## src/rtl/ascon_perm_core_pkg.sv

```systemverilog
// Shared types, constants and helpers for the iterative Ascon permutation engine.
package ascon_perm_core_pkg;

  localparam int STATE_WIDTH  = 320;
  localparam int MAX_ROUND_NO = 16;

  localparam logic [63:0] ASCON_AEAD128_IV = 64'h00001000808c0001;

  typedef logic [63:0] ascon_word_t;
  typedef ascon_word_t [4:0] ascon_state_t;

  typedef enum logic [1:0] {
    PermIdle = 2'd0,
    PermRun  = 2'd1,
    PermDone = 2'd2
  } perm_state_e;

  // Linear-layer rotation amounts, indexed by word number (0 = x0).
  localparam int unsigned ROT_A [5] = '{32'd19, 32'd61, 32'd1, 32'd10, 32'd7};
  localparam int unsigned ROT_B [5] = '{32'd28, 32'd39, 32'd6, 32'd17, 32'd41};

  function automatic ascon_word_t ascon_ror(input ascon_word_t x, input int unsigned amt);
    return (x >> amt) | (x << (32'd64 - amt));
  endfunction

  // Round i of an n-round call reads the tail of the table, so every n ends on 8'h4b.
  function automatic logic [7:0] ascon_round_const(input logic [4:0] n, input logic [4:0] i);
    logic [4:0] idx;
    logic [7:0] rc;
    idx = 5'(MAX_ROUND_NO) - n + i;
    case (idx)
      5'd0:    rc = 8'h3c;
      5'd1:    rc = 8'h2d;
      5'd2:    rc = 8'h1e;
      5'd3:    rc = 8'h0f;
      5'd4:    rc = 8'hf0;
      5'd5:    rc = 8'he1;
      5'd6:    rc = 8'hd2;
      5'd7:    rc = 8'hc3;
      5'd8:    rc = 8'hb4;
      5'd9:    rc = 8'ha5;
      5'd10:   rc = 8'h96;
      5'd11:   rc = 8'h87;
      5'd12:   rc = 8'h78;
      5'd13:   rc = 8'h69;
      5'd14:   rc = 8'h5a;
      5'd15:   rc = 8'h4b;
      default: rc = 8'h00;
    endcase
    return rc;
  endfunction

endpackage

```

## src/rtl/ascon_round.sv

```systemverilog
// One combinational Ascon round: constant addition, bitsliced S-box, linear diffusion.
module ascon_round
  import ascon_perm_core_pkg::*;
(
  input  logic [STATE_WIDTH-1:0] state,
  input  logic [7:0]             round_const,
  output logic [STATE_WIDTH-1:0] next_state
);

  ascon_word_t x [5];
  ascon_word_t t [5];

  // Round datapath; x[0] is the most significant word of the state.
  always_comb begin
    for (int k = 0; k < 5; k++) begin
      x[k] = state[319 - 64*k -: 64];
    end
    x[2] = x[2] ^ {56'h0, round_const};

    x[0] = x[0] ^ x[4];
    x[4] = x[4] ^ x[3];
    x[2] = x[2] ^ x[1];
    t[0] = ~x[0] & x[1];
    t[1] = ~x[1] & x[2];
    t[2] = ~x[2] & x[3];
    t[3] = ~x[3] & x[4];
    t[4] = ~x[4] & x[0];
    x[0] = x[0] ^ t[1];
    x[1] = x[1] ^ t[2];
    x[2] = x[2] ^ t[3];
    x[3] = x[3] ^ t[4];
    x[4] = x[4] ^ t[0];
    x[1] = x[1] ^ x[0];
    x[0] = x[0] ^ x[4];
    x[3] = x[3] ^ x[2];
    x[2] = ~x[2];

    next_state = '0;
    for (int k = 0; k < 5; k++) begin
      next_state[319 - 64*k -: 64] = x[k] ^ ascon_ror(x[k], ROT_A[k]) ^ ascon_ror(x[k], ROT_B[k]);
    end
  end

endmodule

```

## src/rtl/ascon_perm_core.sv

```systemverilog
// Iterative Ascon p^n engine, UNROLL rounds per clock, valid/ready on both sides.
module ascon_perm_core
  import ascon_perm_core_pkg::*;
#(
  parameter int UNROLL = 1
) (
  input  logic                   clk_i,
  input  logic                   rst_i,
  input  logic                   in_valid_i,
  output logic                   in_ready_o,
  input  logic [STATE_WIDTH-1:0] in_state_i,
  input  logic [4:0]             in_rounds_i,
  output logic                   out_valid_o,
  input  logic                   out_ready_i,
  output logic [STATE_WIDTH-1:0] out_state_o,
  output logic                   out_err_o
);

  if (!(UNROLL == 1 || UNROLL == 2 || UNROLL == 4)) begin : g_bad_unroll
    $error("ascon_perm_core: UNROLL must be 1, 2 or 4");
  end

  localparam logic [4:0] STEP  = 5'(UNROLL);
  localparam logic [4:0] MAX_N = 5'(MAX_ROUND_NO);

  perm_state_e  fsm_r;
  logic [4:0]   cnt_r;
  logic [4:0]   rounds_r;
  logic [4:0]   cnt_next_s;
  ascon_state_t data_r;
  logic         err_r;
  logic         accept_s;
  logic         legal_s;
  ascon_state_t chain_s [UNROLL+1];

  assign legal_s    = (in_rounds_i != 5'd0) && (in_rounds_i <= MAX_N) &&
                      ((in_rounds_i & (STEP - 5'd1)) == 5'd0);
  assign accept_s   = in_valid_i & in_ready_o;
  assign cnt_next_s = cnt_r + STEP;

  assign chain_s[0] = data_r;
  for (genvar u = 0; u < UNROLL; u++) begin : g_round
    logic [7:0] rc_s;
    assign rc_s = ascon_round_const(rounds_r, cnt_r + 5'(u));
    ascon_round u_round (
      .state       (chain_s[u]),
      .round_const (rc_s),
      .next_state  (chain_s[u+1])
    );
  end

  // Ready while idle, or while a finished result is being consumed this cycle.
  always_comb begin
    in_ready_o = 1'b0;
    case (fsm_r)
      PermIdle: in_ready_o = 1'b1;
      PermDone: in_ready_o = out_ready_i;
      default:  in_ready_o = 1'b0;
    endcase
  end

  assign out_valid_o = (fsm_r == PermDone);
  assign out_state_o = data_r;
  assign out_err_o   = err_r;

  // Control FSM and state register; reset discards any in-flight request.
  always_ff @(posedge clk_i) begin
    if (rst_i) begin
      fsm_r    <= PermIdle;
      cnt_r    <= 5'd0;
      rounds_r <= 5'd0;
      data_r   <= '0;
      err_r    <= 1'b0;
    end else begin
      case (fsm_r)
        PermRun: begin
          data_r <= chain_s[UNROLL];
          cnt_r  <= cnt_next_s;
          if (cnt_next_s == rounds_r) begin
            fsm_r <= PermDone;
          end
        end
        PermIdle, PermDone: begin
          if (accept_s) begin
            data_r   <= in_state_i;
            rounds_r <= in_rounds_i;
            cnt_r    <= 5'd0;
            err_r    <= ~legal_s;
            fsm_r    <= legal_s ? PermRun : PermDone;
          end else if (fsm_r == PermDone && out_ready_i) begin
            fsm_r <= PermIdle;
          end
        end
        default: fsm_r <= PermIdle;
      endcase
    end
  end

endmodule

```

## config.mk

```make
export PLATFORM = ihp-sg13g2
export DESIGN_NAME = ascon_perm_core
export DESIGN_NICKNAME = d
export VERILOG_FILES = /design/src/rtl/ascon_perm_core_pkg.sv /design/src/rtl/ascon_round.sv /design/src/rtl/ascon_perm_core.sv
export SDC_FILE = /design/constraint.sdc
export NUM_CORES = 2
export LEC_CHECK = 0
export ABC_AREA = 1
export BUFFER_PORTS_ARGS = -buffer_cell sg13g2_buf_1
export CORE_MARGIN = 20
export CORE_UTILIZATION = 45
export CTS_CLUSTER_SIZE = 4
export DETAILED_ROUTE_END_ITERATION = 6
export GPL_TIMING_DRIVEN = 1
export PLACE_DENSITY = 0.78
export SETUP_SLACK_MARGIN = 0.02
export SLEW_MARGIN = 20
export SYNTH_ARGS = -nofsm -noshare
export SYNTH_HDL_FRONTEND = slang
export SYNTH_SLANG_ARGS = --single-unit
```

## constraint.sdc

```tcl
create_clock -name clk_i -period 4.35 [get_ports clk_i]
set_clock_uncertainty 0.15 [all_clocks]
set_input_delay 0.435 -clock clk_i [delete_from_list [all_inputs] [get_ports clk_i]]
set_output_delay 0.435 -clock clk_i [all_outputs]
set_load 0.05 [all_outputs]
```

==> results.md <==
* Required time of the critical path at 4.41 ns
* Count of placed standard cells including taps at 4822
* Number of hold violations in the final report at 0
* Worst supply voltage drop on vdd at 0.01829 V
* Area of the core at 0.1197 sq mm
* Violation count after the first detailed-route iteration at 3460
* Area grow syn2layout at 19.57%
* Clock sink count at 333
* Final worst hold slack at 0.1501 ns
* Worst-case setup slack after placement at 1.513 ns
* Failing checks: fanout limit
* Number of antenna violations at the first check in global routing at 0
* Well-tap cell count at 0
* Share of the clock period used by the worst path at 67.02%
* Number of nets with antenna violations after detailed routing at 0
* Die Span Y at 388.4 um
* Summed instance area of the synthesized netlist at 0.05463 sq mm
* Wire length the detailed router placed on Metal2 at 83980 um
* Maximum fanout encountered on the critical timing path at 8
* GP Congestion at 0.6606
* Maximum buffer depth of the clock tree at 3
* Max-fanout violation count at 1
* Crit path launch: cnt_r[1]
* Final number of setup-violating endpoints at 0
* CTS resizes at 0
* Status: finished with violations
* Portion of synthesized cell area occupied by the leading cell type at 29.86%
* Via count at 32730
* Most Crowded Layer GR: Metal2
* Largest stage delay on the critical path at 0.34 ns
* Post-synthesis cell type count at 28
* Part of the Yosys area used for sequential elements at 29.86%
* Vias in the first global route at 30140
* Worst Setup End Kind: flop
* Metal4 Use GR at 3.330%
* Path class of the lowest-slack min-delay path: flop to flop
* RSZ-0062 raised after global routing: false
* Worst setup slack after layout at 1.435 ns
* Root Buffer: sg13g2_buf_16
* Wire length of the first global-routing pass at 274100 um
* Count of synthesis-stage warnings from yosys at 1
* GRT Overall Usage at 17.13%
* Per-instance average area after synthesis at 13.52 sq um
* Highest clock rate at 343.0 MHz
* Metal3 WL post-DR at 93350 um
* Clk slew on worst S/H paths at 0.02 ns
* Final-layout fill cell count at 6756
* CTS H-tree depth at 4
* Drt first pass iters at 5
* I/O pin count at 652
* Power Density at 347.7 mW/mm^2
* Die Footprint at 0.1509 sq mm
* Metal3 Use GR at 28.37%
* Relative slew slack at 75.59%
* Port-buffer cells at 651
* Number of design rule violations left after detail routing at 0
* Placement Rows at 91
* Setup TNS at 0 ns
* Synth area leader: sg13g2_dfrbpq_1
* Clock buffers created by TritonCTS at 101
* Data arrival at the endpoint of the critical path at 2.97 ns
* Setup CP Type: flop to flop
* Final #Nets at 5254
* Largest net degree at the start of global routing at 17
* R2R depth at 17
* Number of buffers inserted for hold repair after clock tree synthesis at 0
* Total congestion overflow after global routing at 0
* Drt via density at 6.629
* Die X at 388.4 um
* Clock tree from TritonCTS: built
* R2R Path End: out_state_o[297]
* DP HPWL at 177600 um
* Reg2Reg Launch Point: cnt_r[1]
* Worst setup path endpoint: out_state_o[297]
* Final Non-Filler Cells at 4937
* Total wirelength of the detailed-routed design at 206200 um
* Gate count after technology mapping at 4041
* Shortest clock period the worst path allows after layout at 2.915 ns
* Share of final-layout standard cells stronger than drive strength 1 at 3.342%
* Average routed wire per standard cell at 41.76 um
* Initial cell density of the core at 45.64%
* Number of diodes at 0
* Latest clock arrival within the worst-skew pair at 0.35 ns
* Cell types with the largest area share after synthesis: sg13g2_dfrbpq_1, sg13g2_xnor2_1, sg13g2_o21ai_1
* Metal2 Usage GRT at 37.27%
* Post-route total power at 22710 uW
* Critical Path Source Type: flop
* LEAKAGE at 3.775 uW
* Register bit count reported by yosys at 333
* Least-Margin Pin Slew at 0.6121 ns
* Metal4 wire length at 25430 um
* Reg2Reg Setup Slack at 1.43 ns
* Cells along the critical path: xnor2_1 > nand2_2 > o21ai_1 > nand2_2 > nand2_1 > nand2_2 > nand2_2 > buf_1 > nand2_2 > xnor2_1 > nand2_1 > xnor2_1 > xnor2_1 > xnor2_1 > nand2_1 > o21ai_1 > a21oi_1
* Number of buffers added for setup after CTS at 0
* Final-report max-slew violation count at 0
* Crit-path slowest cell: sg13g2_xnor2_1
* Max cap viols at 0
==> cells in the mapped netlist <==
| library cell | n |
|---|---|
| sg13g2_nor2_1 | 49 |
| sg13g2_o21ai_1 | 626 |
| sg13g2_nand3_1 | 53 |
| sg13g2_inv_2 | 3 |
| sg13g2_inv_1 | 101 |
| sg13g2_a21oi_2 | 5 |
| sg13g2_or4_1 | 1 |
| sg13g2_xor2_1 | 160 |
| sg13g2_buf_1 | 451 |
| sg13g2_or2_1 | 1 |
| sg13g2_nand3b_1 | 3 |
| sg13g2_dfrbpq_1 | 333 |
| sg13g2_nand2_2 | 31 |
| sg13g2_a21oi_1 | 412 |
| sg13g2_nand2b_2 | 5 |
| sg13g2_mux2_1 | 9 |
| sg13g2_tiehi | 1 |
| sg13g2_nor3_1 | 3 |
| sg13g2_nand2_1 | 482 |
| sg13g2_buf_8 | 4 |
| sg13g2_buf_4 | 1 |
| sg13g2_xnor2_1 | 912 |
| sg13g2_buf_2 | 12 |
| sg13g2_a21o_1 | 190 |
| sg13g2_nor2b_1 | 102 |
| sg13g2_nand2b_1 | 89 |
| sg13g2_nor4_1 | 1 |
| sg13g2_buf_16 | 1 |
==> stage by stage <==
| stage | area (sq um) | util (%) |
|---|---|---|
| after floorplan | 57040 | - |
| after global placement | 60190 | 50.28 |
| after detailed placement | 60190 | 50.28 |
| after CTS | 65320 | 54.57 |
| after global routing | 65320 | 54.57 |
| final | 65320 | 54.57 |
==> where the power goes <==
part | internal [uW] | switching, uW
Clock | 3750 | 1420
Sequential | 4750 | 579
Combinational | 3930 | 8280
Total | 12400 | 10300
==> registers in the layout, summed over array words and instances, names as in the netlist <==
name         flops
out_state_o    320
fsm_r            2
cnt_r            5
rounds_r         5
out_err_o        1
==> kinds of logic (layout without fill, tap and decap cells) <==
| kind of cell | Yosys count | count (layout) | synth area share (%) |
|---|---|---|---|
| xor+xnor | 1072 | 1072 | 28.48 |
| mux | 9 | 9 | 0.2989 |
| buf+inv | 573 | 1137 | 7.519 |
| simple gates | 820 | 820 | 12.04 |
| compound gates | 1233 | 1233 | 21.79 |
| other cells | 1 | 333 | 0.01328 |
| flops | 333 | 333 | 29.86 |
==> worst max-delay path, delay by kind of cell, from the launching register on <==
kind	cells	cell delay (ns)
compound gates	3	0.29
xor+xnor	5	1.08
buf+inv	1	0.20
flops	1	0.25
simple gates	8	0.80
==> cells in the final DEF, fill, tap and decap left out, drive strengths merged <==
master,netlist,layout
nand2,513,513
or4,1,1
xor2,160,160
a21o,190,190
buf,469,1031
or2,1,1
xnor2,912,912
tiehi,1,333
nor4,1,1
nor2b,102,102
nand3b,3,3
nor2,49,49
o21ai,626,626
nor3,3,3
nand2b,94,94
dfrbpq,333,333
inv,104,106
a21oi,417,417
mux2,9,9
nand3,53,53
==> per-layer routing <==
metal / vias up / share of wire (%)
Metal5: - / 1.7
Metal4: 229 / 12
Metal3: 2417 / 45
Metal2: 15320 / 41
Metal1: 14760 / -
==> worst min path at each step <==
stage / from / to / slack (ns) / cells after the start
finish: rounds_r[4] / rounds_r[4] / 0.15 / 2
global route: in_state_i[314] / out_state_o[314] / 0.04 / 3
CTS: in_state_i[290] / out_state_o[290] / 0.09 / 3
detailed placement: rounds_r[4] / rounds_r[4] / 0.14 / 2
global placement: rounds_r[4] / rounds_r[4] / 0.15 / 2
floorplan: rounds_r[4] / rounds_r[4] / 0.13 / 2
==> cell type report <==
cell class,instances,area [sq um],area share (%)
Clock inverter,2,12.70,0.01944
Sequential cell,333,16310,24.97
Inverter,104,571.5,0.8749
Multi-Input combinational cell,3134,34200,52.36
Tie cell,333,2417,3.700
Timing Repair Buffer,918,6681,10.23
Clock buffer,113,5126,7.847
(Power assumes the default switching activity.)
